<file path="config.mk">
export PLATFORM = ihp-sg13g2
export DESIGN_NAME = uart_tx_scheduler
export DESIGN_NICKNAME = d
export VERILOG_FILES = /design/src/rtl/uart_tx_scheduler_pkg.sv /design/src/rtl/uart_tx_scheduler_rr_arbiter.sv /design/src/rtl/uart_tx_scheduler.sv
export SDC_FILE = /design/constraint.sdc
export NUM_CORES = 1
export LEC_CHECK = 0
export BUFFER_PORTS_ARGS = -buffer_cell sg13g2_buf_4
export CAP_MARGIN = 40
export CORE_MARGIN = 25
export CORE_UTILIZATION = 32
export CTS_CLUSTER_SIZE = 8
export DETAILED_ROUTE_END_ITERATION = 16
export GPL_ROUTABILITY_DRIVEN = 0
export SYNTH_ARGS = -nofsm -noshare
export SYNTH_HDL_FRONTEND = slang
export SYNTH_SLANG_ARGS = --single-unit
</file>
<file path="constraint.sdc">
create_clock -name clock -period 1.2 [get_ports clock]
set_input_delay 0.06 -clock clock [delete_from_list [all_inputs] [get_ports clock]]
set_output_delay 0.06 -clock clock [all_outputs]
set_load 0.01 [all_outputs]
</file>
<file path="src/rtl/uart_tx_scheduler_pkg.sv">
// Shared types for the uart transmit scheduler: FSM states, error codes and
// the timeout-counter width helper.
package uart_tx_scheduler_pkg;

  typedef enum logic [1:0] {
    ARB       = 2'd0,
    LOAD      = 2'd1,
    WAIT_BUSY = 2'd2,
    WAIT_DONE = 2'd3
  } sched_state_t;

  localparam logic [1:0] ERR_NONE = 2'b00;
  localparam logic [1:0] ERR_BUSY = 2'b01;
  localparam logic [1:0] ERR_GAP  = 2'b10;

  // One counter serves both watchdogs, so it must hold the larger limit.
  function automatic int cnt_width(input int a, input int b);
    return $clog2(((a > b) ? a : b) + 1);
  endfunction

endpackage

</file>
<file path="src/rtl/uart_tx_scheduler_rr_arbiter.sv">
// Combinational round-robin pick: first set req bit at or after ptr, wrapping.
// The caller owns and advances the pointer.
module rr_arbiter #(
  parameter int N  = 4,
  parameter int PW = $clog2(N)
) (
  input  logic [N-1:0]  req,
  input  logic [PW-1:0] ptr,
  output logic [N-1:0]  gnt,
  output logic          any
);

  logic [N-1:0] rot;
  logic [N-1:0] lowest;

  // Rotate right by ptr through a double-width copy, isolate the lowest set
  // bit, then rotate it back left into its original position.
  assign rot    = N'({req, req} >> ptr);
  assign lowest = rot & (~rot + N'(1));
  assign gnt    = N'(({lowest, lowest} << ptr) >> N);
  assign any    = |req;

endmodule

</file>
<file path="src/rtl/uart_tx_scheduler.sv">
// Shares one uart transmitter among NUM_REQ requesters, a whole packet at a
// time, with round-robin arbitration and busy/gap watchdogs.
module uart_tx_scheduler
  import uart_tx_scheduler_pkg::*;
#(
  parameter int NUM_REQ      = 4,
  parameter int DATA_BITS    = 8,
  parameter int BUSY_TIMEOUT = 16,
  parameter int GAP_TIMEOUT  = 256
) (
  input  logic                         clock,
  input  logic                         reset_n,
  input  logic [NUM_REQ-1:0]           req_valid,
  input  logic [NUM_REQ*DATA_BITS-1:0] req_data,
  input  logic [NUM_REQ-1:0]           req_last,
  output logic [NUM_REQ-1:0]           req_ready,
  output logic [DATA_BITS-1:0]         tx_data,
  output logic                         tx_send,
  input  logic                         tx_busy,
  output logic [NUM_REQ-1:0]           grant,
  output logic                         sched_busy,
  output logic                         err_pulse,
  output logic [1:0]                   err_code
);

  localparam int PW = $clog2(NUM_REQ);
  localparam int CW = cnt_width(BUSY_TIMEOUT, GAP_TIMEOUT);
  localparam logic [CW-1:0] BUSY_LIM = CW'(BUSY_TIMEOUT);
  localparam logic [CW-1:0] GAP_LIM  = CW'(GAP_TIMEOUT);

  sched_state_t         state, state_d;
  logic [NUM_REQ-1:0]   grant_d, arb_gnt;
  logic                 arb_any;
  logic [PW-1:0]        ptr, ptr_d, gidx, gnext;
  logic [CW-1:0]        cnt, cnt_d, cnt_inc;
  logic [DATA_BITS-1:0] tx_data_d, gdata;
  logic                 last_q, last_d, tx_send_d, err_pulse_d, accept;
  logic [1:0]           err_code_d;

  rr_arbiter #(.N(NUM_REQ), .PW(PW)) u_arb (
    .req (req_valid),
    .ptr (ptr),
    .gnt (arb_gnt),
    .any (arb_any)
  );

  always_comb begin
    gidx  = '0;
    gdata = '0;
    for (int i = 0; i < NUM_REQ; i++) begin
      if (grant[i]) begin
        gidx  = PW'(i);
        gdata = req_data[i*DATA_BITS +: DATA_BITS];
      end
    end
  end

  assign gnext      = (gidx == PW'(NUM_REQ - 1)) ? '0 : gidx + PW'(1);
  assign cnt_inc    = (&cnt) ? cnt : cnt + CW'(1);
  assign req_ready  = (state == LOAD) ? (grant & req_valid) : '0;
  assign accept     = |req_ready;
  assign sched_busy = (state != ARB);

  always_comb begin
    state_d     = state;
    grant_d     = grant;
    ptr_d       = ptr;
    cnt_d       = cnt;
    tx_data_d   = tx_data;
    last_d      = last_q;
    tx_send_d   = 1'b0;
    err_pulse_d = 1'b0;
    err_code_d  = err_code;
    case (state)
      ARB: begin
        if (arb_any) begin
          grant_d = arb_gnt;
          cnt_d   = '0;
          state_d = LOAD;
        end
      end
      LOAD: begin
        if (accept) begin
          tx_data_d = gdata;
          last_d    = |(grant & req_last);
          tx_send_d = 1'b1;
          cnt_d     = '0;
          state_d   = WAIT_BUSY;
        end else if (cnt_inc == GAP_LIM) begin
          err_pulse_d = 1'b1;
          err_code_d  = ERR_GAP;
          grant_d     = '0;
          ptr_d       = gnext;
          cnt_d       = '0;
          state_d     = ARB;
        end else begin
          cnt_d = cnt_inc;
        end
      end
      WAIT_BUSY: begin
        if (tx_busy) begin
          cnt_d   = '0;
          state_d = WAIT_DONE;
        end else if (cnt_inc == BUSY_LIM) begin
          // The byte is dropped; the requester has to resend the packet.
          err_pulse_d = 1'b1;
          err_code_d  = ERR_BUSY;
          grant_d     = '0;
          ptr_d       = gnext;
          cnt_d       = '0;
          state_d     = ARB;
        end else begin
          cnt_d = cnt_inc;
        end
      end
      WAIT_DONE: begin
        if (!tx_busy) begin
          cnt_d = '0;
          if (last_q) begin
            grant_d = '0;
            ptr_d   = gnext;
            state_d = ARB;
          end else begin
            state_d = LOAD;
          end
        end
      end
      default: state_d = ARB;
    endcase
  end

  always_ff @(posedge clock or negedge reset_n) begin
    if (!reset_n) begin
      state     <= ARB;
      grant     <= '0;
      ptr       <= '0;
      cnt       <= '0;
      tx_data   <= '0;
      last_q    <= 1'b0;
      tx_send   <= 1'b0;
      err_pulse <= 1'b0;
      err_code  <= ERR_NONE;
    end else begin
      state     <= state_d;
      grant     <= grant_d;
      ptr       <= ptr_d;
      cnt       <= cnt_d;
      tx_data   <= tx_data_d;
      last_q    <= last_d;
      tx_send   <= tx_send_d;
      err_pulse <= err_pulse_d;
      err_code  <= err_code_d;
    end
  end

endmodule

</file>
Word-level counts from Yosys, hierarchy flattened
Index checks and enable logic that the tools add are counted.
{ "word_totals": {"register_bits": 30, "latchBits": 0, "ramBits": 0, "mem_bits_ro": 0, "inputBits": 43, "output_inout_bits": 21, "elab_cells": 99, "mem_count": 0} }
{ "classes": {"addsub": 3, "mul": 0, "div_mod_pow": 0, "n_lt_le_gt_ge": 0, "eq_ne": 15, "shifts": 2, "mux": 52, "n_bitwise": 4, "reduce_logical": 14} }
{ "op_table": {"columns": ["op", "count"], "rows": [
  ["9-bit two-way mux", 7],
  ["2-bit two-way mux", 19],
  ["9-bit case mux with 4 select lines", 1],
  ["4-bit two-way mux", 8],
  ["8-bit two-way mux", 4],
  ["4-bit case mux with 4 select lines", 1],
  ["7-bit AND reduction", 2],
  ["4-bit AND", 3],
  ["2-bit != test, second input constant", 6],
  ["4-bit OR reduction", 3],
  ["9-bit by 1-bit adder with 9-bit output, second input constant", 1],
  ["9-bit by 5-bit equality test with 1-bit output, second input constant", 1],
  ["9-bit equality test, second input constant", 1],
  ["9-bit AND reduction", 1],
  ["1-bit two-way mux", 8],
  ["2-bit case mux with 4 select lines", 1],
  ["8-bit by 2-bit left shift with 8-bit output", 1],
  ["8-bit by 2-bit >> shifter with 4-bit output", 1],
  ["2-bit equality test, second input constant", 3],
  ["2-bit case mux with 3 select lines", 1],
  ["5-bit AND reduction", 1],
  ["4-bit by 1-bit adder with 4-bit output, second input constant", 1],
  ["4-bit NOT", 1],
  ["2-bit case mux with 2 select lines", 1],
  ["other kinds (11)", 13]
]} }

Depth between registers and ports, before layout
Gate-level depths: netlist of the first run.
{ "depth": {"word_depth": 8, "mapped_depth": 7, "ltp_nobuf": 5} }

Modules after synthesis
Synthesis of the first run repeated with hierarchy kept, for this count alone.
{ "unflattened": {"hier_cells": 229, "area_unflattened_um2": 3318.3} }
{ "modules_own_cells": {"columns": ["mod", "n_inst", "cells_each", "area_per_inst_um2", "seq_area_each_um2"], "rows": [
  ["uart_tx_scheduler", 1, 206, 3125.9, 1469.7],
  ["rr_arbiter", 1, 23, 192.3, 0.0]
]} }

Worst setup path after synthesis of the first run
Ideal clock, no wire load.
{ "synth_path": {"kind": "register -> register", "startpoint": "register cnt[0]", "endpoint": "register err_code[1]", "setup_time_ns": 0.119, "arrival_ns": 0.999, "t_required_ns": 1.081, "setup_slack_ns": 0.082, "path_stages_with_launch": 7, "n_path_buf": 1, "synth_period_minus_slack_ns": 1.118, "cell_sequence": "dfrbpq_1 nand3_1 buf_4 or4_1 a22oi_1 nand2_1 a21o_1"} }
{ "synth_via": {"elab_chain_len": 5, "elab_cells_between_ends": 8, "classes_between": "add/sub: 1; eq/ne: 4; mux: 1; reduce/logical: 2"} }
{ "synth_lines": {"columns": ["item", "line", "text"], "rows": [
  ["start, declared", "uart_tx_scheduler.sv:35", "logic [CW-1:0] cnt, cnt_d, cnt_inc;"],
  ["start signal, assigned", "uart_tx_scheduler.sv:147", "cnt <= cnt_d;"],
  ["9-bit by 1-bit adder with 9-bit output / 9-bit AND reduction (equally long branches)", "uart_tx_scheduler.sv:59", "assign cnt_inc = (&cnt) ? cnt : cnt + CW'(1);"],
  ["9-bit two-way mux (*)", "uart_tx_scheduler.sv:59", null],
  ["9-bit by 5-bit equality test with 1-bit output / 9-bit equality test (equally long branches)", "uart_tx_scheduler.sv:104, uart_tx_scheduler.sv:89", null],
  ["2-bit != test (no line) / 2-bit by 1-bit != test with 1-bit output (equally long branches)", null, null],
  ["5-bit AND reduction (no line) (*)", null, null],
  ["end signal, assigned", "uart_tx_scheduler.sv:152", "err_code <= err_code_d;"],
  ["end, declared", "uart_tx_scheduler.sv:23", "output logic [1:0] err_code"]
]} }
Mark *: on every way between the ends. The rest lies on a longest branch, timed or not.
A chain may end at the register's enable or synchronous reset.

Worst setup path in the final report of the first run
{ "layout_path": {"startpoint": "register cnt[3]", "endpoint": "register grant[2]"} }
{ "layout_via": {"elab_chain_len": 5, "elab_cells_between_ends": 8, "classes_between": "add/sub: 1; eq/ne: 4; mux: 1; reduce/logical: 2"} }
{ "layout_lines": {"columns": ["item", "line", "text"], "rows": [
  ["9-bit by 1-bit adder with 9-bit output / 9-bit AND reduction (equally long branches)", "uart_tx_scheduler.sv:59", null],
  ["9-bit two-way mux (*)", "uart_tx_scheduler.sv:59", null],
  ["9-bit by 5-bit equality test with 1-bit output / 9-bit equality test (equally long branches)", "uart_tx_scheduler.sv:104, uart_tx_scheduler.sv:89", null],
  ["2-bit != test (no line) / 2-bit by 1-bit != test with 1-bit output (equally long branches)", null, null],
  ["7-bit AND reduction (no line) (*)", null, null],
  ["end signal, assigned", "uart_tx_scheduler.sv:145", "grant <= grant_d;"],
  ["end, declared", "uart_tx_scheduler.sv:20", "output logic [NUM_REQ-1:0] grant,"]
]} }
Marks and branches as above.

==> impl_summary.md, run 1 <==
Clocking
Counting the buffers created by CTS gives 9. The CTS root buffer is buf_4. The maximum number of buffers from clock root to sink is 2.

The clock tree from TritonCTS is done. The clock transition at the register clock pins on the worst setup and hold paths after CTS is ~40 ps. The clock drives 30 sinks. Clock latency on the worst-skew pair, taken at its later pin, is around 220 ps. In this run, post-CTS hold repair placed 0 buffers. The H-tree was split into 3 levels.

Timing
The max-fanout violation count is 0. Derived from the worst setup path, the maximum achievable clock frequency is ~900 MHz. The number of hold violations in the final report is 0.

The number of pins with negative max-slew slack in the final report came to 0. Setup violations remaining at the end of the flow were counted as 0. Across all setup checks in the final design, the least slack found is a little under 80 ps.

Setup repair after global routing left no endpoint under its margin. The tightest slew margin relative to the limit is 0.9060. At the pin with the least slew margin, the transition time is roughly 240 ps. Across the routed clock network, the largest skew measured is ~3.6 ps. In the finished design, the share of the clock period the worst path needs comes to 0.9342. The final sum of negative setup slack is 0 ps.

The clock period could shrink to around 1100 ps.

Die
The total I/O pin count is 64. The overall die height is 151.4 um. The row count is 26. The overall die area is 22930 um^2. For this configuration, the core starts out at a cell density of 0.3322.

In this run the standard cell core region covers 9907 um^2. The number of well-tap cells placed is 0. The die outline width is 151.4 um.

Min path
The worst min-delay path class is input pin to flop.

Critical path
In this design, the largest share of critical-path delay is due to simple AND/OR/NAND/NOR gates. STA puts the critical path data required time at 1300 ps. The critical-path maximum fanout is 4. The signal arrival time at the worst endpoint is around 1200 ps.

The setup path with the least slack is of type flop to flop. The signal on the critical path passes through and4_2, nand3_1, a22oi_1, and2_1, o21ai_1. The category of the worst setup path capture point is a flop. The worst setup path is launched from a flop. The slowest library cell on the worst path is dfrbpq_1. The maximum single-stage delay on the critical path is between 200 and 250 ps. The critical path contains buffers and inverters numbering 0 combined.

Placed design
The wire-length estimate of the detail-placed layout is approximately 6800 um. The total instance count after detailed placement is between 300 and 400. OpenSTA, run right after detailed placement, puts the worst setup slack at between 40 and 50 ps.

The placed cell area is between 4000 and 5000 um^2. The count of buffers added on input and output ports is 63.

Global route
The initial antenna violation count is 0. Entering global routing, the biggest net connects 9 pins. Across every metal layer, demand over resource in global routing totals 0.04997. The first global-routing pass estimated between 10000 and 15000 um of wire. The residual overflow from global routing is 0. The via count of the first global-routing pass is 1989.

Route
Summed over all layers, the routed wires come to around 8200 um. The count of antenna-violating nets left after detailed routing is 0. After detailed routing, the average wire length per cell comes to between 20 and 30 um.

The detailed router placed approximately 1900 vias in this run. After detailed routing, the number of vias per cell comes to just under 6. The detailed router finished its first iteration with around 120 violations. The routed design uses 156 um of Metal4 wire. The Metal3 wire length is 3633 um. In the final routing, the length of wire on Metal2 measures ~4500 um. The first detailed-routing pass took 4 iterations. The number of remaining DRC errors is 0.

Layout
For this run, the number of standard cells in the final layout without fillers is 323. Summing all non-filler instances in the final layout gives an area of between 4000 and 5000 um^2. At the end of the flow the core is filled with cells to 0.4546.

The net count of the finished layout is 366. Fill cells in the final layout number between 600 and 700. The proportion of layout cells with a drive suffix above 1 is 0.2755. The multi-input gate area in the final layout is approximately 1600 um^2. The area of all sequential standard cells is roughly 1500 um^2.

Compared with the post-synthesis result, the final layout area differs by 36.82%. The antenna cell count is 0.

Synth
The share of the synthesized area in compound gates (AO/OA/AOI/OAI) is 0.2337. The unique cell type count in the Yosys netlist is 29. The share of synthesized area in the top cell type comes to 0.4466.

By area the synthesized netlist is led by dfrbpq_1 45%, a21oi_1 9.4%, o21ai_1 5.5%. The most used flip-flop cell after synthesis is dfrbpq_1. The library cell with the largest summed area after synthesis is dfrbpq_1. The synthesized area per cell is 14.44 um^2. Counting flops and latches in the post-synthesis netlist gives 30.

The area share of xor/xnor cells in the synthesized design is 0. Counting every net in the synthesized netlist gives 271. After technology mapping, the gate count stands at between 200 and 250.

For this run, the number of Yosys warnings is 1. Of the total synthesized cell area, the portion taken by AND, OR, NAND and NOR gates is 0.2470. Of the post-synthesis cell area, the part taken by muxes is 0.01103. The combined area of all synthesized cells is approximately 3300 um^2.

The share of the Yosys chip area taken by registers is 0.4466. After synthesis, the largest family of logic cells by area is simple AND/OR/NAND/NOR gates.

Power
In this run the static leakage power is 363.4 nW. The ratio of total power to cell area is 929.7 nW/um^2. The peak supply drop is between 7000 and 8000 uV.

Outcome
The run finished with clean final reports.

Run
The tool flagged a number of max-cap violations equal to 0.
[cells in the mapped netlist, types with 7 or more instances]
cell type  count
nor2_1        24
a22oi_1        9
nand3_1       10
nand2_1       10
a221oi_1       9
a21oi_1       34
dfrbpq_1      30
nor3_1        15
buf_1          7
inv_1         21
o21ai_1       20
[layout make-up]
type	count	share of cell area
flip-flops and latches	30	0.3292
multi-input cells	168	0.3614
clock buffers	9	0.02901
inverters	21	0.02538
repair buffers	93	0.2526
clock inverters	2	0.002417
[worst min-delay path: cells and delay by family]
kind                   cells  cell delay, ps
buffers and inverters      1              70
AND/OR/NAND/NOR            1              40
AO/OA/AOI/OAI              1              40
[cells in the final DEF, fill, tap and decap left out, types with 3 or more instances in the layout]
| cell | instances |
|---|---|
| a21o_1 | 4 |
| a21oi_1 | 33 |
| a221oi_1 | 9 |
| a22oi_1 | 9 |
| and2_1 | 5 |
| and3_1 | 4 |
| buf_1 | 27 |
| buf_2 | 3 |
| buf_4 | 72 |
| dfrbpq_1 | 23 |
| dfrbpq_2 | 7 |
| inv_1 | 23 |
| nand2_1 | 9 |
| nand2b_1 | 5 |
| nand3_1 | 10 |
| nor2_1 | 24 |
| nor2b_1 | 5 |
| nor3_1 | 15 |
| nor4_1 | 3 |
| o21ai_1 | 20 |
[cells by family (layout without fill, tap and decap cells)]
family / Yosys count / in the layout
compound gates: 76 / 76
simple gates: 90 / 90
mux: 2 / 2
flops: 30 / 30
buf+inv: 30 / 125
[through the flow]
stage / power, mW / hold slack (ps)
after floorplan: 2.947 / 157.0
after global placement: 3.631 / 255.9
after detailed placement: 3.653 / 258.0
after CTS: 4.176 / 22.09
after global routing: 4.486 / 19.92
final: 4.187 / 33.75
[flip-flops by register name, indices dropped and copies added, names as in the netlist]
| register | cells |
|---|---|
| err_code | 2 |
| tx_send | 1 |
| err_pulse | 1 |
| grant | 4 |
| last_q | 1 |
| ptr | 2 |
| state | 2 |
| tx_data | 8 |
| cnt | 9 |
[path summary, 6_finish.rpt]
check                        startpoint          end  slack, ps  cells after the start
max                              cnt[3]     grant[2]         80                      5
min                        req_valid[0]     grant[0]         30                      3
max reg2reg                      cnt[3]     grant[2]         80                      5
min reg2reg                 err_code[0]  err_code[0]        300                      2
max in group asynchronous       reset_n   tx_data[1]        860                      2
min in group asynchronous       reset_n       cnt[7]         40                      1
[report_power, final]
group	total [mW]	internal (mW)	switching, mW
registers	1.98	1.81	0.178
clock network	0.508	0.278	0.229
logic	1.69	0.799	0.895
total	4.19	2.88	1.30
[layer usage]
metal,global-route usage,vias up,part of all wire
Metal5,0,-,0
Metal4,0,0,0.019
Metal3,0.07898,26,0.44
Metal2,0.1261,853,0.54
Metal1,-,1031,-
[timing repair]
item / CTS / global route
gates resized for setup: 0 / 12
endpoints found under the setup margin: 0 / 26
setup buffers: 0 / 2
Note: power is estimated with default switching activity, not from simulation.
==> inputs of run 2 (changes only) <==
--- a/config.mk
+++ b/config.mk
@@ -8,10 +8,12 @@
 export BUFFER_PORTS_ARGS = -buffer_cell sg13g2_buf_4
 export CAP_MARGIN = 40
 export CORE_MARGIN = 25
-export CORE_UTILIZATION = 32
+export CORE_UTILIZATION = 47
+export CTS_BUF_LIST = sg13g2_buf_4 sg13g2_buf_8 sg13g2_buf_16
 export CTS_CLUSTER_SIZE = 8
 export DETAILED_ROUTE_END_ITERATION = 16
 export GPL_ROUTABILITY_DRIVEN = 0
+export PLACE_DENSITY = 0.77
 export SYNTH_ARGS = -nofsm -noshare
 export SYNTH_HDL_FRONTEND = slang
 export SYNTH_SLANG_ARGS = --single-unit
==> run 2 against run 1 <==
Compared with the run above:
- critical path depth rose by 1
- clock power rose by 2%
- first-iteration DRC count rose by 82%
- highest routed layer unchanged
==> impl_summary.md, run 2 (synthesized netlist as in run 1, its figures left out) <==
Die
The total I/O pin count is 64 (unchanged). The starting density of the core is 0.4993 (was 0.3322). The overall die area is 17870 um^2 (was 22930 um^2).

The area of the core region was 6592 um^2 (was 9907 um^2). The overall die height came to 133.7 um (was 151.4 um). The die outline width was 133.7 um (was 151.4 um). The number of well-tap cells placed is 0 (unchanged). The row count was 21 (was 26).

Clocking
The number of buffers created by CTS was 9 (unchanged). The CTS root buffer was buf_4 (unchanged). The insertion delay of the later-clocked pin in the worst-skew pair is 220 ps (about the same). The number of clock sinks seen by CTS is 30 (unchanged). The clock transition at the register clock pins on the worst setup and hold paths after CTS is 40 ps (about the same).

The clock tree from TritonCTS is done (unchanged). The maximum number of buffers from clock root to sink is 2 (unchanged). The H-tree depth is 3 (unchanged).

Timing
The max-fanout violation count is 0 (unchanged). The achievable clock frequency is 881.5 MHz (was 892.0 MHz). The minimum clock period after layout is 1134 ps (was 1121 ps). The number of pins with negative max-slew slack in the final report was 0 (unchanged). The setup violation total in the final timing report is 0 (unchanged). The worst hold slack is 30.30 ps (was 33.75 ps). The number of hold violations in the final report is 0 (unchanged). The clock skew is 6.670 ps (was 3.620 ps). The final sum of negative setup slack came to 0 ps (unchanged).

The pin slew with the least headroom to its limit is 261.1 ps (was 235.7 ps). The tightest slew margin relative to the limit is 0.8959 (was 0.9060). The post-route clock period utilization is 0.9454 (was 0.9342).

Route
The routed wire length was 8326 um (was 8241 um). The number of remaining DRC errors is 0 (unchanged). The number of vias after detailed routing came to 1944 (was 1910). The count of antenna-violating nets left after detailed routing was 0 (unchanged). The number of DRC markers in iteration 0 came to 213 (was 117).

The sum of routed wire segments on Metal2 was 4670 um (was 4451 um). The wire length per cell after detailed routing is 25.38 um (was 25.51 um). The Metal4 layer wire length in the routed design is 212 um (was 156 um).

The ratio of routed vias to standard cells came to 5.927 (was 5.913). The count of TritonRoute iterations in the first routing pass is 4 (unchanged). The Metal3 wire length came to 3443 um (was 3633 um).

Layout
The relative area change from synthesis to final layout was 37.82% (was 36.82%). The flip-flop count of the largest register, all copies and words added was 9 (unchanged). The most common library cell in the layout ignoring fill and taps is buf_4 (unchanged). Commonest cells after routing, fill and taps aside: 72 x buf_4, 33 x a21oi_1, 30 x buf_1, 29 x dfrbpq_1, 24 x nor2_1 (was 72 x buf_4, 33 x a21oi_1, 27 x buf_1, 24 x nor2_1). The multi-input gate area in the final layout is 1631 um^2 (was 1628 um^2). Regs by FF count: cnt x9, tx_data x8, grant x4 (unchanged). The area of all sequential standard cells came to 1471 um^2 (was 1482 um^2). The utilization after layout came to 0.6881 (was 0.4546). The layout filler cell count is 340 (was 616). The proportion of layout cells with a drive suffix above 1 came to 0.2591 (was 0.2755). The top register by number of flip-flops is cnt (unchanged). The net total in the final layout is 371 (was 366).

The area of all placed cells without fillers is 4536 um^2 (was 4503 um^2). The antenna cell count came to 0 (unchanged).

Run
The number of maximum-capacitance violations was 0 (unchanged).

Global route
The global routing usage summed across all routing layers is 0.06579 (was 0.04997). The via count of the first global-routing pass came to 2007 (was 1989). The initial antenna violation count is 0 (unchanged). The residual overflow from global routing was 0 (unchanged). The pin count of the biggest net entering global routing is 9 (unchanged). The first-pass GRT wire length is 12780 um (was 12940 um).

Critical path
The category of the worst setup path capture point is a flop (unchanged). The critical-path maximum fanout was 4 (unchanged). The type of origin of the critical path is a flop (unchanged).

The signal arrival time at the worst endpoint is 1240 ps (was 1220 ps). The kind of critical path is flop to flop (unchanged). The required time of the critical path came to 1300 ps (about the same).

Power
The ratio of total power to cell area is 935.7 nW/um^2 (was 929.7 nW/um^2). The leakage power summed over all cells is 158.0 nW (was 363.4 nW). The peak supply drop is 7852 uV (was 7992 uV). The overall power is 4.244 mW (was 4.187 mW).

Placed design
The placed cell area was 4356 um^2 (was 4320 um^2). The HPWL after detailed placement is 6875 um (was 6819 um). The count of port buffers added during placement is 63 (unchanged).

Outcome
Status: completed (unchanged).

Min path
The worst min-delay path class is input pin to flop (unchanged).
==> run 2: cell types whose count changed in the layout (fill, tap and decap cells not counted), moves of 2 or more <==
cell      change
dfrbpq_2      -6
buf_1         +3
buf_2         +2
dfrbpq_1      +6
==> run 2: final timing paths <==
check                              from     endpoint  slack (ps)  cells past startpoint
max                              cnt[2]     grant[1]          70                      6
min                        req_valid[0]     grant[0]          30                      3
max reg2reg                      cnt[2]     grant[1]          70                      6
min reg2reg                 err_code[0]  err_code[0]         300                      2
max in group asynchronous       reset_n    err_pulse         860                      2
min in group asynchronous       reset_n     grant[1]          50                      1
==> run 2: stage by stage <==
stage | std cells | worst slack [ps]
after floorplan | 228 | 81.73
after global placement | 314 | 63.51
after detailed placement | 314 | 17.05
after CTS | 325 | 13.09
after global routing | 328 | -10.08
final | 328 | 65.51
==> run 2: critical path, stage by stage (launching register included) <==
cell	delay, ps
dfrbpq_1	200
nand3_1	120
or4_1	260
a22oi_1	110
buf_2	110
and2_1	130
o21ai_1	80
==> run 2: cell type report <==
class | count | share of cell area
clock inverters | 2 | 0.002400
inverters | 21 | 0.02520
repair buffers | 98 | 0.2596
multi-input cells | 168 | 0.3596
flip-flops and latches | 30 | 0.3244
clock buffers | 9 | 0.02880
==> run 2: metal layers <==
metal | GRT usage | part of all wire
Metal2 | 0.1747 | 0.56
Metal3 | 0.09607 | 0.41
Metal4 | 0.001812 | 0.025
Metal5 | 0 | 0
==> run 2: what timing repair did <==
item                       CTS  global route
gates resized for setup      0             3
hold buffers                 0             0
setup endpoints to repair    0            23
setup buffers                0             3
hold endpoints to repair     0             0
==> run 2: power by group <==
part | internal, mW | switching [mW] | total (mW)
Clock | 0.278 | 0.238 | 0.516
Combinational | 0.834 | 0.931 | 1.76
Sequential | 1.80 | 0.166 | 1.96
==> inputs of run 3 (changes only) <==
--- a/config.mk
+++ b/config.mk
@@ -13,6 +13,7 @@
 export CTS_CLUSTER_SIZE = 8
 export DETAILED_ROUTE_END_ITERATION = 16
 export GPL_ROUTABILITY_DRIVEN = 0
+export HOLD_SLACK_MARGIN = 0.05
 export PLACE_DENSITY = 0.77
 export SYNTH_ARGS = -nofsm -noshare
 export SYNTH_HDL_FRONTEND = slang
==> run 3 against run 2 <==
Compared with the run above:
- total power up 0.14%
- die area unchanged
- hold slack better by 34 ps
- critical endpoint unchanged
- via count up 2.7%
- first-iteration DRC count up 13%
- non-clock buffer count up 7
- sequential cell count unchanged
- fmax up 0.55%
- routed wire length up 1.2%
- final area up 2.5%
==> impl_summary.md, run 3 (synthesized netlist as in run 1, its figures left out) <==
Clocking
The clock transition at the register clock pins on the worst setup and hold paths after CTS is 40 ps (about the same). The clock tree from TritonCTS was done (unchanged). The number of clock sinks seen by CTS was 30 (unchanged). The H-tree depth is 3 (unchanged).

The number of buffers created by CTS is 9 (unchanged). The CTS root buffer was buf_4 (unchanged). The insertion delay of the later-clocked pin in the worst-skew pair is 220 ps (about the same). The maximum number of buffers from clock root to sink came to 2 (unchanged).

Critical path
The family with the most delay on the worst path is simple AND/OR/NAND/NOR gates (unchanged). The setup slack on the worst flop-to-flop path was 70 ps (about the same). CP cell instances: nand3_1, or4_1, a22oi_1, buf_2, and2_1, o21ai_1 (unchanged).

The sum of buffers and inverters on the critical path came to 1 (unchanged). The count of cells along the worst register-to-register path is 6 (unchanged). The category of the worst setup path capture point is a flop (unchanged). The critical-path maximum fanout is 4 (unchanged).

The origin of the critical flop-to-flop path is cnt[2] (unchanged). The endpoint of the lowest-slack register-to-register path is grant[1] (unchanged). The number of logic stages on the critical path including buffering is 6 (unchanged).

The kind of critical path is flop to flop (unchanged). The maximum single-stage delay on the critical path is 260 ps (about the same). The required time of the critical path is 1300 ps (about the same). The type of origin of the critical path is a flop (unchanged).

The signal arrival time at the worst endpoint is 1230 ps (was 1240 ps). The slowest library cell on the worst path is or4_1 (unchanged).

Layout
Commonest cells after routing, fill and taps aside: 72 x buf_4, 33 x a21oi_1, 30 x buf_1, 29 x dfrbpq_1, 24 x nor2_1 (unchanged). The antenna cell count is 0 (unchanged). The proportion of layout cells with a drive suffix above 1 is 0.2537 (was 0.2591). The net total in the final layout is 378 (was 371). The top register by number of flip-flops is cnt (unchanged).

The relative area change from synthesis to final layout is 41.29% (was 37.82%). Regs by FF count: cnt x9, tx_data x8, grant x4 (unchanged). The flip-flop count of the largest register, all copies and words added came to 9 (unchanged). The most common library cell in the layout ignoring fill and taps is buf_4 (unchanged).

Timing
The number of pins with negative max-slew slack in the final report is 0 (unchanged). The setup violation total in the final timing report was 0 (unchanged). The post-route worst setup slack came to 71.72 ps (was 65.51 ps). The number of hold violations in the final report is 0 (unchanged). The post-route clock period utilization came to 0.9402 (was 0.9454).

The clock skew is 6.687 ps (was 6.670 ps). The tightest slew margin relative to the limit came to 0.8958 (was 0.8959). The achievable clock frequency is 886.3 MHz (was 881.5 MHz). The pin slew with the least headroom to its limit was 261.2 ps (was 261.1 ps).

The worst hold slack is 64.63 ps (was 30.30 ps). The max-fanout violation count came to 0 (unchanged). The minimum clock period after layout is 1128 ps (was 1134 ps).

Global route
The first-pass GRT wire length is 12900 um (was 12780 um). The pin count of the biggest net entering global routing came to 9 (unchanged). The initial antenna violation count is 0 (unchanged). The via count of the first global-routing pass is 2033 (was 2007). The global routing usage summed across all routing layers is 0.06635 (was 0.06579). The residual overflow from global routing is 0 (unchanged).

Route
The ratio of routed vias to standard cells is 5.961 (was 5.927). The number of vias after detailed routing is 1997 (was 1944). The routed wire length is 8430 um (was 8326 um). The wire length per cell after detailed routing came to 25.16 um (was 25.38 um). The count of TritonRoute iterations in the first routing pass is 4 (unchanged). The count of antenna-violating nets left after detailed routing is 0 (unchanged).

The number of remaining DRC errors is 0 (unchanged). The number of DRC markers in iteration 0 is 240 (was 213).

Power
The clock power share is 0.121 (was 0.122). The relative contribution of sequential cells to total power was 0.462 (was 0.463). The ratio of total power to cell area came to 914.0 nW/um^2 (was 935.7 nW/um^2). The internal power contribution is 2.921 mW (was 2.909 mW). The peak supply drop is 7958 uV (was 7852 uV).

The leakage power summed over all cells is 154.9 nW (was 158.0 nW). The power spent charging and discharging nets is 1.329 mW (was 1.335 mW). The switching fraction of total power is 0.3126 (was 0.3145). The fraction of power consumed by combinational cells is 0.417 (was 0.416).

Die
The die outline width is 133.7 um (unchanged). The overall die area came to 17870 um^2 (unchanged). The starting density of the core is 0.4993 (unchanged). The row count is 21 (unchanged). The total I/O pin count is 64 (unchanged). The area of the core region is 6592 um^2 (unchanged).

The number of well-tap cells placed was 0 (unchanged). The overall die height is 133.7 um (unchanged).

Min path
The end point of the worst hold path was tx_data[3] (was grant[0]). The source of the worst hold timing path is req_data[27] (was req_valid[0]). The worst min-delay path class is input pin to flop (unchanged).

The number of instances on the worst hold path is 3 (unchanged).

Placed design
The pre-CTS worst setup slack was 17.05 ps (unchanged). The count of port buffers added during placement is 63 (unchanged). The HPWL after detailed placement is 6875 um (unchanged).

Outcome
Status: completed (unchanged).

Run
The number of maximum-capacitance violations came to 0 (unchanged).
[run 3: changes by cell type in the layout (fill, tap and decap cells not counted), sizes merged]
cell / delta
dlygate4sd3: +7
[run 3: layout make-up]
type,instances,area (um^2)
Fill cell,326,1941
Timing Repair Buffer,105,1292
Inverter,21,114.3
Clock buffer,9,130.6
Sequential cell,30,1471
Clock inverter,2,10.89
Multi-Input combinational cell,168,1631
[run 3: worst max-delay path by stage]
stage	from	to	slack [ps]
detailed placement	cnt[1]	err_code[1]	20
floorplan	cnt[0]	err_code[1]	80
global route	state[1]	cnt[2]	-10
global placement	cnt[6]	err_code[1]	60
finish	cnt[2]	grant[1]	70
CTS	cnt[6]	err_code[1]	10
[run 3: power groups by stage]
stage | Clock, mW | Sequential (mW) | Combinational (mW)
finish | 0.514 | 1.96 | 1.77
global placement | 0 | 1.97 | 1.70
detailed placement | 0 | 1.98 | 1.72
CTS | 0.526 | 1.96 | 1.75
global route | 0.571 | 2.00 | 1.97
floorplan | 0 | 1.98 | 0.964
[run 3: through the flow]
step	setup TNS [ps]	total power [mW]	cell area [um^2]	util	std cells
finish	0	4.250	4650	0.7055	335
global placement	0	3.671	4356	0.6609	314
floorplan	0	2.947	3291	-	228
global route	-20.95	4.540	4650	0.7055	335
detailed placement	0	3.701	4356	0.6609	314
CTS	0	4.236	4596	0.6972	331
[run 3: repair_timing]
action | in CTS | in global routing
setup endpoints to repair | 0 | 23
hold buffers | 6 | 1
gates resized for setup | 0 | 3
setup buffers | 0 | 3
hold endpoints to repair | 9 | 1
[run 3: routing by layer]
layer / vias up / GRT usage / routed length [um]
Metal1: 1054 / - / -
Metal2: 888 / 0.1768 / 4601
Metal3: 55 / 0.09647 / 3471
Metal4: 0 / 0.001812 / 358
Metal5: - / 0 / 0
[run 3: worst min-delay path, stage by stage]
cell and delay [ps]:
buf_4 60, a21oi_1 70, a21oi_1 60
